Note: the PDK is modified. The flow below ran on ASAP7 with modified .lib files, in which the cells' delays, pin capacitances and power were randomly rescaled. The results are therefore not those of the original ASAP7. The other PDK files (.lef, .gds, wire RC) are unchanged.

**config.mk**
```make
export PLATFORM = asap7
export DESIGN_NAME = lock_supervisor
export DESIGN_NICKNAME = d
export VERILOG_FILES = /design/src/rtl/lock_supervisor.sv
export SDC_FILE = /design/constraint.sdc
export NUM_CORES = 1
export LEC_CHECK = 0
export BUFFER_PORTS_ARGS = -buffer_cell BUFx2_ASAP7_75t_R
export CORE_MARGIN = 1
export CORE_UTILIZATION = 61
export CORNER = TC
export CTS_BUF_LIST = BUFx8_ASAP7_75t_R
export DETAILED_ROUTE_END_ITERATION = 6
export PLACE_DENSITY = 0.83
export SLEW_MARGIN = 25
export SYNTH_ARGS = -nofsm -noshare
export SYNTH_HDL_FRONTEND = slang
export SYNTH_SLANG_ARGS = --single-unit
export TC_NLDM_LIB_FILES = /design/modified/asap7sc7p5t_AO_RVT_TT_nldm_211120.lib /design/modified/asap7sc7p5t_INVBUF_RVT_TT_nldm_220122.lib /design/modified/asap7sc7p5t_OA_RVT_TT_nldm_211120.lib /design/modified/asap7sc7p5t_SIMPLE_RVT_TT_nldm_211120.lib /design/modified/asap7sc7p5t_SEQ_RVT_TT_nldm_220123.lib
export TNS_END_PERCENT = 100
```
**constraint.sdc**
```tcl
# times in ps, capacitances in fF
create_clock -name clk -period 410 [get_ports clk]
set_input_delay 82 -clock clk [delete_from_list [all_inputs] [get_ports clk]]
set_output_delay 82 -clock clk [all_outputs]
set_load 5 [all_outputs]
```
**src/rtl/lock_supervisor.sv**
```systemverilog
// Front-end controller for the button combination lock: conditions two raw buttons into press
// pulses, judges attempts from the lock's unlock level, and handles open time and lockout.
module lock_supervisor #(
    parameter int unsigned DEB_CYCLES     = 4,
    parameter int unsigned CODE_LEN       = 4,
    parameter int unsigned MAX_FAILS      = 3,
    parameter int unsigned OPEN_CYCLES    = 16,
    parameter int unsigned LOCKOUT_CYCLES = 32
) (
    input  logic       clk,
    input  logic       Reset,
    input  logic       btn0_raw_i,
    input  logic       btn1_raw_i,
    input  logic       lock_out_i,
    output logic       press0_o,
    output logic       press1_o,
    output logic       lock_rst_o,
    output logic       unlocked_o,
    output logic       alarm_o,
    output logic [1:0] fail_cnt_o,
    output logic [3:0] disp_code_o
);

    localparam int unsigned DW   = (DEB_CYCLES > 1) ? $clog2(DEB_CYCLES) : 1;
    localparam int unsigned PW   = $clog2(CODE_LEN + 1);
    localparam int unsigned TMax = (OPEN_CYCLES > LOCKOUT_CYCLES) ? OPEN_CYCLES : LOCKOUT_CYCLES;
    localparam int unsigned TW   = $clog2(TMax + 1);

    typedef enum logic [2:0] {StReady, StCheck, StOpen, StLockout, StClear} state_e;

    logic [1:0]    sync1_q, sync2_q, deb_q, deb_d, deb_dly_q, req;
    logic [DW-1:0] dcnt_q [2];
    logic [DW-1:0] dcnt_d [2];

    state_e        state_q, state_d;
    logic [PW-1:0] press_cnt_q, press_cnt_d;
    logic [1:0]    fail_q, fail_d;
    logic [TW-1:0] timer_q, timer_d;
    logic          chk_q, chk_d;
    logic          press0_q, press1_q, issue0, issue1;
    logic [3:0]    disp_q, disp_d;

    // Level flips only after DEB_CYCLES consecutive cycles of disagreement.
    always_comb begin
        deb_d = deb_q;
        for (int b = 0; b < 2; b++) begin
            dcnt_d[b] = '0;
            if (sync2_q[b] != deb_q[b]) begin
                if (dcnt_q[b] == DW'(DEB_CYCLES - 1)) begin
                    deb_d[b] = sync2_q[b];
                end else begin
                    dcnt_d[b] = dcnt_q[b] + DW'(1);
                end
            end
        end
    end

    assign req    = deb_q & ~deb_dly_q;
    assign issue0 = (state_q == StReady) && req[0] && !req[1];
    assign issue1 = (state_q == StReady) && req[1] && !req[0];

    always_comb begin
        state_d     = state_q;
        press_cnt_d = press_cnt_q;
        fail_d      = fail_q;
        timer_d     = timer_q;
        chk_d       = chk_q;
        unique case (state_q)
            StReady: begin
                if (lock_out_i) begin
                    state_d     = StOpen;
                    press_cnt_d = '0;
                    fail_d      = '0;
                    timer_d     = TW'(OPEN_CYCLES);
                end else if (issue0 || issue1) begin
                    press_cnt_d = press_cnt_q + PW'(1);
                    if (press_cnt_d == PW'(CODE_LEN)) begin
                        state_d = StCheck;
                        chk_d   = 1'b0;
                    end
                end
            end
            StCheck: begin
                if (lock_out_i) begin
                    state_d     = StOpen;
                    press_cnt_d = '0;
                    fail_d      = '0;
                    timer_d     = TW'(OPEN_CYCLES);
                end else if (!chk_q) begin
                    chk_d = 1'b1;
                end else if ((32'(fail_q) + 32'd1) == MAX_FAILS) begin
                    state_d = StLockout;
                    timer_d = TW'(LOCKOUT_CYCLES);
                end else begin
                    fail_d  = fail_q + 2'd1;
                    state_d = StClear;
                end
            end
            StOpen: begin
                if (timer_q <= TW'(1)) begin
                    state_d = StClear;
                end else begin
                    timer_d = timer_q - TW'(1);
                end
            end
            StLockout: begin
                if (timer_q <= TW'(1)) begin
                    fail_d  = '0;
                    state_d = StClear;
                end else begin
                    timer_d = timer_q - TW'(1);
                end
            end
            StClear: begin
                press_cnt_d = '0;
                state_d     = StReady;
            end
            default: state_d = StReady;
        endcase
    end

    // Display tracks the state being entered so it changes on the same edge.
    always_comb begin
        disp_d = 4'h0;
        case (state_d)
            StReady, StCheck: disp_d = 4'(press_cnt_d);
            StOpen:           disp_d = 4'hA;
            StLockout:        disp_d = 4'hE;
            default:          disp_d = 4'h0;
        endcase
    end

    always_ff @(posedge clk) begin
        if (Reset) begin
            sync1_q     <= '0;
            sync2_q     <= '0;
            deb_q       <= '0;
            deb_dly_q   <= '0;
            for (int b = 0; b < 2; b++) dcnt_q[b] <= '0;
            state_q     <= StReady;
            press_cnt_q <= '0;
            fail_q      <= '0;
            timer_q     <= '0;
            chk_q       <= 1'b0;
            press0_q    <= 1'b0;
            press1_q    <= 1'b0;
            disp_q      <= 4'h0;
        end else begin
            sync1_q     <= {btn1_raw_i, btn0_raw_i};
            sync2_q     <= sync1_q;
            deb_q       <= deb_d;
            deb_dly_q   <= deb_q;
            for (int b = 0; b < 2; b++) dcnt_q[b] <= dcnt_d[b];
            state_q     <= state_d;
            press_cnt_q <= press_cnt_d;
            fail_q      <= fail_d;
            timer_q     <= timer_d;
            chk_q       <= chk_d;
            press0_q    <= issue0;
            press1_q    <= issue1;
            disp_q      <= disp_d;
        end
    end

    assign press0_o    = press0_q;
    assign press1_o    = press1_q;
    assign unlocked_o  = (state_q == StOpen);
    assign alarm_o     = (state_q == StLockout);
    assign lock_rst_o  = (state_q == StLockout) || (state_q == StClear);
    assign fail_cnt_o  = fail_q;
    assign disp_code_o = disp_q;

endmodule
```
**asap7_excerpts/config.mk**
```make
# From asap7/config.mk (excerpt)
# The design's config.mk overrides what is set with ?=.
export DONT_USE_CELLS          = *x1p*_ASAP7* *xp*_ASAP7*
export DONT_USE_CELLS          += SDF* ICG*
export IO_PLACER_H             ?= M4
export IO_PLACER_V             ?= M5
export PLACE_DENSITY ?= 0.60
export MIN_ROUTING_LAYER       ?= M2
export MIN_CLK_ROUTING_LAYER   ?= M4
export MAX_ROUTING_LAYER       ?= M7
```
**asap7_excerpts/tech.lef**
```lef
# From asap7/lef/asap7_tech_1x_201209.lef (excerpt)
LAYER M2
  TYPE ROUTING ;
  DIRECTION HORIZONTAL ;
  WIDTH 0.018 ;
  PITCH 0.045 0.036 ;
END M2
LAYER M3
  TYPE ROUTING ;
  DIRECTION VERTICAL ;
  PITCH 0.036 ;
  WIDTH 0.018 ;
END M3
LAYER M4
  TYPE ROUTING ;
  DIRECTION HORIZONTAL ;
  PITCH 0.048 ;
  WIDTH 0.024 ;
END M4
LAYER M5
  TYPE ROUTING ;
  DIRECTION VERTICAL ;
  PITCH 0.048 ;
  WIDTH 0.024 ;
END M5
LAYER M6
  TYPE ROUTING ;
  DIRECTION HORIZONTAL ;
  PITCH 0.064 ;
  WIDTH 0.032 ;
END M6
LAYER M7
  TYPE ROUTING ;
  DIRECTION VERTICAL ;
  PITCH 0.064 ;
  WIDTH 0.032 ;
  TYPE ROUTING ;
  DIRECTION VERTICAL ;
END M7
# From asap7/lef/asap7sc7p5t_28_R_1x_220121a.lef (excerpt)
SITE asap7sc7p5t
  CLASS CORE ;
  SIZE 0.054 BY 0.270 ;
END asap7sc7p5t
```
**asap7_excerpts/setRC.tcl**
```tcl
# From asap7/setRC.tcl (excerpt)
# kohm/um and fF/um, for estimates until the routed wires are extracted.
set_layer_rc -layer M2 -resistance 4.62311E-02 -capacitance 1.84542E-01
set_layer_rc -layer M3 -resistance 3.63251E-02 -capacitance 1.53955E-01
set_layer_rc -layer M4 -resistance 2.03083E-02 -capacitance 1.89434E-01
set_layer_rc -layer M5 -resistance 1.93005E-02 -capacitance 1.71593E-01
set_layer_rc -layer M6 -resistance 1.18619E-02 -capacitance 1.76146E-01
set_layer_rc -layer M7 -resistance 1.25311E-02 -capacitance 1.47030E-01
set_wire_rc -signal -resistance 3.23151E-02 -capacitance 1.73323E-01
set_wire_rc -clock -resistance 5.13971E-02 -capacitance 1.44549E-01
```
**asap7_excerpts/modified/cells.lib**
```liberty
/* Modified .lib (not the original ASAP7 values) */
/* Excerpt of the modified library that the flow read. It holds, for a selection of cell families,
   the type with the most total area after synthesis. It also covers part of the worst setup path
   after layout. Some of that path's arcs have their delay table, with only the index points near
   the path's slews and loads. The other tables are samples, cut to their first index points. Units
   and nominal conditions, the same in each file, are given once. Other cells, attributes and tables
   are omitted. */
/* /design/modified/asap7sc7p5t_AO_RVT_TT_nldm_211120.lib (modified) */
library (asap7sc7p5t_AO_RVT_TT_nldm_211120) {
  delay_model : table_lookup;
  capacitive_load_unit (1,ff);
  leakage_power_unit : "1pW";
  time_unit : "1ps";
  voltage_unit : "1V";
  nom_voltage : 0.7;
  lu_table_template (delay_template_7x7_x1) {
    variable_1 : input_net_transition;
    variable_2 : total_output_net_capacitance;
  }
  cell (AO32x1_ASAP7_75t_R) {
    area : 0.11664;
    leakage_power () {
      value : 264.065;
    }
    pin (Y) {
      direction : output;
      function : "(A1 * A2 * A3) + (B1 * B2)";
      max_capacitance : 46.08;
      timing () {
        related_pin : "A1";
        timing_sense : positive_unate;
        timing_type : combinational;
        cell_rise (delay_template_7x7_x1) {
          index_1 ("5, 10");
          index_2 ("0.72, 1.44, 2.88");
          values ( \
            "34.1934, 39.8645, 49.8006", \
            "36.1917, 41.9457, 51.8782" \
          );
        }
      }
    }
    pin (A1) {
      direction : input;
      capacitance : 0.658143;
    }
    pin (A2) {
      direction : input;
      capacitance : 0.546102;
    }
    pin (A3) {
      direction : input;
      capacitance : 0.609578;
    }
    pin (B1) {
      direction : input;
      capacitance : 0.580397;
    }
    pin (B2) {
      direction : input;
      capacitance : 0.525484;
    }
  }
}
/* /design/modified/asap7sc7p5t_INVBUF_RVT_TT_nldm_220122.lib (modified) */
library (asap7sc7p5t_INVBUF_RVT_TT_nldm_211120) {
  lu_table_template (delay_template_7x7_x1) {
    variable_1 : input_net_transition;
    variable_2 : total_output_net_capacitance;
  }
  cell (BUFx2_ASAP7_75t_R) {
    area : 0.0729;
    leakage_power () {
      value : 255.117;
    }
    pin (Y) {
      direction : output;
      function : "A";
      max_capacitance : 92.16;
      timing () {
        related_pin : "A";
        timing_sense : positive_unate;
        timing_type : combinational;
        cell_rise (delay_template_7x7_x1) {
          index_1 ("5, 10");
          index_2 ("2.88, 5.76, 11.52");
          values ( \
            "28.2827, 36.6273, 52.6027", \
            "30.6682, 39.1656, 55.046" \
          );
        }
      }
    }
    pin (A) {
      direction : input;
      capacitance : 0.539622;
    }
  }
  cell (INVx1_ASAP7_75t_R) {
    area : 0.04374;
    leakage_power () {
      value : 73.1571;
    }
    pin (Y) {
      direction : output;
      function : "!A";
      max_capacitance : 46.08;
      timing () {
        related_pin : "A";
        timing_sense : negative_unate;
        timing_type : combinational;
        cell_rise (delay_template_7x7_x1) {
          index_1 ("20, 40");
          index_2 ("0.72, 1.44");
          values ( \
            "13.2162, 17.4062", \
            "17.8865, 23.5964" \
          );
        }
      }
    }
    pin (A) {
      direction : input;
      capacitance : 0.588932;
    }
  }
}
/* /design/modified/asap7sc7p5t_OA_RVT_TT_nldm_211120.lib (modified) */
library (asap7sc7p5t_OA_RVT_TT_nldm_211120) {
  lu_table_template (delay_template_7x7_x1) {
    variable_1 : input_net_transition;
    variable_2 : total_output_net_capacitance;
  }
  cell (OA21x2_ASAP7_75t_R) {
    area : 0.10206;
    leakage_power () {
      value : 197.382;
    }
    pin (Y) {
      direction : output;
      function : "(A1 * B) + (A2 * B)";
      max_capacitance : 92.16;
      timing () {
        related_pin : "A1";
        timing_sense : positive_unate;
        timing_type : combinational;
        cell_rise (delay_template_7x7_x1) {
          index_1 ("5, 10");
          index_2 ("1.44, 2.88, 5.76");
          values ( \
            "26.504, 31.138, 39.1811", \
            "28.415, 33.0459, 41.079" \
          );
        }
      }
    }
    pin (A1) {
      direction : input;
      capacitance : 0.521403;
    }
    pin (A2) {
      direction : input;
      capacitance : 0.549798;
    }
    pin (B) {
      direction : input;
      capacitance : 0.538295;
    }
  }
}
/* /design/modified/asap7sc7p5t_SIMPLE_RVT_TT_nldm_211120.lib (modified) */
library (asap7sc7p5t_SIMPLE_RVT_TT_nldm_211120) {
  lu_table_template (delay_template_7x7_x1) {
    variable_1 : input_net_transition;
    variable_2 : total_output_net_capacitance;
  }
  power_lut_template (power_template_7x7_x1) {
    variable_1 : input_transition_time;
    variable_2 : total_output_net_capacitance;
  }
  cell (AND3x1_ASAP7_75t_R) {
    area : 0.08748;
    leakage_power () {
      value : 113.859;
    }
    pin (Y) {
      direction : output;
      function : "(A * B * C)";
      max_capacitance : 46.08;
      timing () {
        related_pin : "A";
        timing_sense : positive_unate;
        timing_type : combinational;
        cell_rise (delay_template_7x7_x1) {
          index_1 ("5, 10, 20");
          index_2 ("0.72, 1.44");
          values ( \
            "22.9984, 26.9699", \
            "24.359, 28.3801", \
            "27.3684, 31.2739" \
          );
        }
      }
      internal_power () {
        related_pin : "C";
        rise_power (power_template_7x7_x1) {
          index_1 ("5, 10");
          index_2 ("0.72, 1.44");
          values ( \
            "0.0538439, 0.0561926", \
            "0.0520733, 0.0543144" \
          );
        }
      }
    }
    pin (A) {
      direction : input;
      capacitance : 0.548472;
    }
    pin (B) {
      direction : input;
      capacitance : 0.514304;
    }
    pin (C) {
      direction : input;
      capacitance : 0.51363;
    }
  }
  cell (NAND2x1_ASAP7_75t_R) {
    area : 0.08748;
    leakage_power () {
      value : 109.483;
    }
    pin (Y) {
      direction : output;
      function : "(!A) + (!B)";
      max_capacitance : 46.08;
      timing () {
        related_pin : "A";
        timing_sense : negative_unate;
        timing_type : combinational;
        cell_rise (delay_template_7x7_x1) {
          index_1 ("5, 10");
          index_2 ("0.72, 1.44");
          values ( \
            "14.6317, 18.8112", \
            "17.0504, 21.3671" \
          );
        }
      }
    }
    pin (A) {
      direction : input;
      capacitance : 0.891165;
    }
    pin (B) {
      direction : input;
      capacitance : 0.891298;
    }
  }
  cell (NOR2x1_ASAP7_75t_R) {
    area : 0.08748;
    leakage_power () {
      value : 120.632;
    }
    pin (Y) {
      direction : output;
      function : "(!A * !B)";
      max_capacitance : 46.08;
      timing () {
        related_pin : "A";
        timing_sense : negative_unate;
        timing_type : combinational;
        cell_rise (delay_template_7x7_x1) {
          index_1 ("5, 10, 20");
          index_2 ("0.72, 1.44, 2.88");
          values ( \
            "8.73638, 11.3774, 16.5801", \
            "10.1517, 12.8136, 18.0434", \
            "12.3989, 15.3609, 20.6188" \
          );
        }
      }
      internal_power () {
        related_pin : "B";
        rise_power (power_template_7x7_x1) {
          index_1 ("5, 10, 20");
          index_2 ("0.72, 1.44");
          values ( \
            "0.177903, 0.18139", \
            "0.172263, 0.177628", \
            "0.16839, 0.171249" \
          );
        }
      }
    }
    pin (A) {
      direction : input;
      capacitance : 0.921251;
    }
    pin (B) {
      direction : input;
      capacitance : 0.935806;
    }
  }
  cell (OR2x2_ASAP7_75t_R) {
    area : 0.08748;
    pin (Y) {
      direction : output;
      function : "(A) + (B)";
      max_capacitance : 92.16;
      timing () {
        related_pin : "A";
        timing_sense : positive_unate;
        timing_type : combinational;
        cell_rise (delay_template_7x7_x1) {
          index_1 ("5, 10, 20, 40");
          index_2 ("1.44, 2.88");
          values ( \
            "21.8674, 25.8548", \
            "23.9525, 27.9587", \
            "27.9323, 31.8868", \
            "34.9133, 38.9124" \
          );
        }
      }
    }
    pin (A) {
      direction : input;
      capacitance : 0.526986;
    }
    pin (B) {
      direction : input;
      capacitance : 0.541595;
    }
  }
  cell (OR3x1_ASAP7_75t_R) {
    area : 0.08748;
    pin (Y) {
      direction : output;
      function : "(A) + (B) + (C)";
      max_capacitance : 46.08;
      timing () {
        related_pin : "C";
        timing_sense : positive_unate;
        timing_type : combinational;
        cell_fall (delay_template_7x7_x1) {
          index_1 ("40, 80, 160");
          index_2 ("0.72, 1.44");
          values ( \
            "40.775, 45.0188", \
            "46.9533, 51.3774", \
            "56.0981, 60.8281" \
          );
        }
      }
    }
    pin (A) {
      direction : input;
      capacitance : 0.615169;
    }
    pin (B) {
      direction : input;
      capacitance : 0.575184;
    }
    pin (C) {
      direction : input;
      capacitance : 0.575482;
    }
  }
  cell (OR4x1_ASAP7_75t_R) {
    area : 0.10206;
    leakage_power () {
      value : 172.324;
    }
    pin (Y) {
      direction : output;
      function : "(A) + (B) + (C) + (D)";
      max_capacitance : 46.08;
    }
    pin (A) {
      direction : input;
      capacitance : 0.620022;
    }
    pin (B) {
      direction : input;
      capacitance : 0.573929;
    }
    pin (C) {
      direction : input;
      capacitance : 0.569688;
    }
    pin (D) {
      direction : input;
      capacitance : 0.589921;
    }
  }
  cell (XOR2x2_ASAP7_75t_R) {
    area : 0.16038;
    leakage_power () {
      value : 287.154;
    }
    pin (Y) {
      direction : output;
      function : "(A * !B) + (!A * B)";
      max_capacitance : 92.16;
      timing () {
        related_pin : "A";
        timing_sense : positive_unate;
        timing_type : combinational;
        when : "!B";
        cell_rise (delay_template_7x7_x1) {
          index_1 ("5, 10");
          index_2 ("1.44, 2.88, 5.76");
          values ( \
            "22.3974, 26.1959, 32.7059", \
            "23.5703, 27.3662, 33.8761" \
          );
        }
      }
    }
    pin (A) {
      direction : input;
      capacitance : 0.966879;
    }
    pin (B) {
      direction : input;
      capacitance : 1.02063;
    }
  }
}
/* /design/modified/asap7sc7p5t_SEQ_RVT_TT_nldm_220123.lib (modified) */
library (asap7sc7p5t_SEQ_RVT_TT_nldm_220123) {
  lu_table_template (delay_template_7x7) {
    variable_1 : input_net_transition;
    variable_2 : total_output_net_capacitance;
  }
  power_lut_template (passive_power_template_7x1) {
    variable_1 : input_transition_time;
  }
  cell (DFFHQNx1_ASAP7_75t_R) {
    area : 0.2916;
    leakage_power () {
      value : 344.606;
    }
    pin (QN) {
      direction : output;
      function : "IQN";
      max_capacitance : 46.08;
      timing () {
        related_pin : "CLK";
        timing_sense : non_unate;
        timing_type : rising_edge;
        cell_fall (delay_template_7x7) {
          index_1 ("20, 40, 80");
          index_2 ("5.76, 11.52, 23.04");
          values ( \
            "106.174, 134.855, 187.902", \
            "113.999, 142.702, 195.734", \
            "124.77, 153.46, 206.493" \
          );
        }
      }
    }
    pin (CLK) {
      direction : input;
      capacitance : 0.488978;
      internal_power () {
        when : "(!D * !QN)";
        fall_power (passive_power_template_7x1) {
          index_1 ("5, 10, 20");
          values ( \
            "0.309872, 0.308019, 0.304833" \
          );
        }
      }
    }
    pin (D) {
      direction : input;
      capacitance : 0.575587;
    }
    ff (IQN,IQNN) {
      clocked_on : "CLK";
      next_state : "!D";
    }
  }
}
```
Results with the modified .lib:
# Word level (Yosys, flattened, before mapping)
# Memories as Yosys holds them, arrays and structs flattened.
# Index checks and enable logic that the tools add are counted.
# word_totals
reg_bits,29
mem_bits_rw,4
input_bits,5
output_inout_bits,11
wordCells,107
mem_count,1
# mem_list
name,words,width,rd,rd_clocked_by_memory_dff,write_ports,line_no,rtl
dcnt_q,2,2,2,0,2,32,logic [DW-1:0] dcnt_q [2];
# classes
add_sub_neg,6
magnitude_cmp,1
eq_ne,23
mux,39
n_bitwise,4
n_reduce_logical,20
# op_table
cell,n
$mux 3,10
$mux 6,5
$mux 2,11
$pmux 3 s3,2
$pmux 6 s3,1
$eq 3x2->1 const B,5
$reduce_and 5->1,3
$pmux 4 s3,1
$ne 3x3->1 const B,3
$ne 2x2->1 const B,4
$mux 1,7
$add 2x1->2 const B,3
$eq 3x1->1 const B,2
$eq 3x3->1 const B,2
$le 6x1->1 const B,1
$logic_not 3->1,2
$ne 2x1->1 const B,3
$pmux 2 s3,1
$reduce_bool 3->1,2
$sub 6x1->6 const B,1
$eq 2x2->1 const B,2
$logic_and 1x1->1,4
$reduce_and 2->1,2
$reduce_or 2->1,2
other kinds (10),14

# Longest topological paths before layout
# depth
ltp_word,11
depth_mapped,7
ltp_nobuf,6

# Worst setup path before layout
# OpenSTA, ideal clock, no wires.
# synth_path
path_kind,register -> output
startpoint,register state_q[2]
endpoint,output lock_rst_o
arrival_time_ps,257.6
required_time_ps,328.0
setup_slack_ps,70.4
path_stages_with_launch,5
path_buffers,0
cell_sequence,DFFHQNx1 -> INVx1 -> OR3x1 -> INVx1 -> OR2x2
# synth_via
elab_chain_cells,2
elab_cells_between_ends,3
cone_classes,eq/ne (2); reduce/logical (1)
# synth_rtl
item,line_no,rtl
from (decl),35,"state_e state_q, state_d;"
from (signal assigned),140,state_q <= StReady;
from (signal assigned),154,state_q <= state_d;
$eq 3x2->1,n/a,
via alarm_o,19,"output logic alarm_o,"
$logic_or 1x1->1,169,assign lock_rst_o = (state_q == StLockout) || (state_q == StClear);
to (decl),17,"output logic lock_rst_o,"
# The timed path passes the listed nets, and every way through them passes these cells.

# Worst setup path in the final report
# layout_path
startpoint,register state_q[1]
endpoint,output lock_rst_o
# layout_via
elab_chain_cells,2
elab_cells_between_ends,3
cone_classes,eq/ne (2); reduce/logical (1)
# layout_rtl
item,line_no
$eq 3x2->1 / $eq 3x3->1 (equally long branches),169
$logic_or 1x1->1 *,169
# Mark *: on every way between the ends. The rest lies on a longest branch, timed or not.

# The excerpt's cells in the synthesized netlist
# synth_cells_by_type
lib_cell,n,area_um2
DFFHQNx1,33,9.623
NOR2x1,20,1.750
AND3x1,17,1.487
INVx1,21,0.919
OA21x2,9,0.919
XOR2x2,4,0.642
NAND2x1,7,0.612
AO32x1,5,0.583
OR4x1,4,0.408
BUFx2,4,0.292
OR2x2,3,0.262
OR3x1,3,0.262
other types (19),44,4.826
total,174,22.584

# Cell delays on the worst setup path of the routed design
# With extracted wires. A load is pins plus wire; the timer also models wire resistance, so a delay can differ from the table's value at that load.
# layout_path_start
path_kind,register -> output
launch_clk_at_ps,67.1
# layout_arcs
lib_cell,pins,edges,wire_delay_in_ps,input_transition_ps,fanout,load_cap_fF,cell_delay_ps,t_out_ps
DFFHQNx1,CLK->QN,rise->fall,0.0,21.6,9,6.49,110.2,177.3
OR3x1,C->Y,fall->fall,0.4,82.8,2,1.29,50.8,228.4
INVx1,A->Y,fall->rise,0.1,20.3,2,1.13,15.7,244.2
OR2x2,A->Y,rise->rise,0.1,17.7,1,0.59,24.7,268.9
BUFx2,A->Y,rise->rise,0.0,8.8,1,5.10,36.4,305.3
# layout_capture
arrival_time_ps,305.8
required_time_ps,328.0
setup_slack_ps,22.2

Results with the modified .lib:
==> flow_summary.toml <==
[synthesis]
synth_area_leaders = "DFFHQNx1, NOR2x1, AND3x1"
yosys.area.top_type = "DFFHQNx1"
yosysSeqAreaShare_pct = 42.6
syn_area_per_cell_um2 = 0.130
yosysWarnings = 1
synth_area_um2 = 22.6
ys_seq_elements = 33
synthCells = 174
yosys.area.top_type_share_pct = 42.6
ys_types = 31
synth_nets = 179

[cells_and_area]
final_nets = 197
drive_gt1_share_pct = 34.2
syn_to_final_growth_pct = 14.2
ff_latch_area_um2 = 9.62
n_antenna_cell = 0
multi_input_area_um2 = 11.4
fin_area_um2 = 25.8
n_fill_cell = 173

[pwr]
leakage_nw = 34.6
seq_power_share_pct = 33.9
pwr-share-clk_pct = 35.8
p_sw_mw = 0.0812
powerDensity_nw_per_um2 = 7220
swShare_pct = 43.6
p_comb_share_pct = 30.3
internal_power_mw = 0.105
peakVddDrop_mv = 2.51

[outcome]
status = "completed"

[place]
hpwl_um = 262
placed_area_um2 = 24.6
place.gp.congestion = 0.533
placement.io_buffers = 15

[floorplan]
fp.dieH_um = 8.08
start_util_pct = 62.9
die_w_um = 8.08
core_area_um2 = 35.9
die-area_um2 = 65.4
rows = 22
num_io_pins = 16

[route]
via_per_inst = 6.33
routed_wl_um = 355
m2_length_um = 129
antenna_left = 0
vias = 1501
dr_wl_m4_um = 29
initialDrtViolationCount = 19
wl_m3_um = 185
drtPass1Iterations = 2
wl_per_cell_um = 1.50
route.detailed.drc = 0

[cts]
cts_buffer_depth = 2
cts.sinks = 33
htree_num_levels = 2
cts_inserted_buffers = 5
cts_root_buffer = "BUFx8"
clk_pin_slew_worst_paths_ps = 22
cts_hold_buffers = 0
cts_resized = 0
insertion_delay_ps = 68
cts_tree = "built"

[global_routing]
grt_max_degree = 19
grt_pass1_wl_um = 621
grt_usage_pct = 7.41
overflow = 0
grt_pass1_vias = 1469

[timing]
tns_ps = 0
finalSetupViolations = 0
period_share_pct = 94.6
drv_slew = 0
clock_skew_ps = 3.22
worst_pin_slew_ps = 126
rsz0062_at_grt = "false"
relSlewSlack_pct = 60.7
max_clock_freq_mhz = 2580
hold_viol_final = 0
finalCriticalPeriod_ps = 388

[hold_path]
hold_class = "in -> reg"

[setup_path]
worst-path-max-fanout = 9
setup.worst_path.class = "reg -> out"
worstPathArrival_ps = 306
worstPathRequired_ps = 328
crit_path_start_kind = "flop"
cp-end-kind = "output port"

[job]
max_cap_viol_count = 0
[worst max-delay path: stages (launching register included)]
cell and delay (ps):
DFFHQNx1 110, OR3x1 51, INVx1 16, OR2x2 25
BUFx2 36
[state kept, by name (all words and copies together), names as in the netlist]
name,flops
sync2_q,2
deb_dly_q,2
fail_cnt_o,2
press1_o,1
press0_o,1
chk_q,1
timer_q,6
state_q,3
dcnt_q,4
deb_q,2
press_cnt_q,3
disp_code_o,4
sync1_q,2
[cells by family (layout without fill, tap and decap cells)]
logic type / Yosys count / after routing / share of synthesized area (%)
xor+xnor: 6 / 6 / 4.26
compound gates: 34 / 34 / 16.7
simple gates: 71 / 71 / 29.4
buf+inv: 30 / 49 / 7.10
flops: 33 / 33 / 42.6
[power groups by stage]
| stage | sequential [mW] | clock, mW | combinational (mW) |
|---|---|---|---|
| CTS | 0.0632 | 0.0674 | 0.0567 |
| floorplan | 0.0639 | 0 | 0.0496 |
| detailed placement | 0.0659 | 0 | 0.0553 |
| global placement | 0.0657 | 0 | 0.0544 |
| global route | 0.0637 | 0.0705 | 0.0597 |
| finish | 0.0631 | 0.0667 | 0.0565 |
[layer usage]
layer | vias to the layer above | share of wire [%] | track usage [%]
M7 | - | 0 | 0
M2 | 797 | 36 | 15.8
M4 | 18 | 8.2 | 3.21
M3 | 68 | 52 | 14.5
M6 | 0 | 0 | 0
M5 | 0 | 3.1 | 2.71
M1 | 618 | - | -
[layout by cell type (no fill, tap or decap), types with 5 or more instances in the layout]
master	instances
AND2x2	8
AND3x1	17
AO21x1	6
AO32x1	5
BUFx2	15
BUFx8	5
DFFHQNx1	33
INVx1	21
NAND2x1	7
NOR2x1	20
OA211x2	6
OA21x2	9
[metrics by stage]
step                hold slack (ps)  power, mW  setup WS, ps  cells  util (%)
floorplan                      63.3      0.114          70.4    174         -
global placement               63.8      0.120          59.6    228      68.3
finish                         32.5      0.186          22.2    237      71.8
global route                   30.3      0.194          14.9    237      71.8
detailed placement             64.1      0.121          53.6    228      68.3
CTS                            32.3      0.187          23.4    237      71.8
[worst paths after layout]
check	end	cells past startpoint	slack, ps	from
max	lock_rst_o	4	22	state_q[1]
min reg2reg	sync2_q[0]	1	64	sync1_q[0]
max reg2reg	disp_code_o[2]	6	57	deb_q[1]
min	sync1_q[0]	2	32	btn0_raw_i
[synthesized netlist by cell type, drive strengths merged]
library cell and instances:
NAND3 1, OAI21 3, AO21 7, OA21 9, AO32 5, OA211 6, NOR3 1, DFFHQN 33
XNOR2 2, AND2 8, AO211 1, AND3 18, OR3 3, AND5 1, OR2 3, BUF 6
OR4 4, XOR2 4, NAND2 7, NOR2 22, INV 24, AND4 3, AOI21 3
[cell type report]
type                       instances  share of cell area (%)
multi-input combinational        111                    44.0
inverter                          24                    4.30
timing repair buffer              17                    4.92
sequential                        33                    37.3
tap                               44                    4.97
clock buffer                       5                    3.39
clock inverter                     3                    1.07
[repair_timing]
action                                 4_1_cts  5_1_grt
endpoints found under the hold margin        0        0
setup buffers                                1        0
setup endpoints to repair                    1        0
Note: power is estimated with default switching activity, not from simulation.
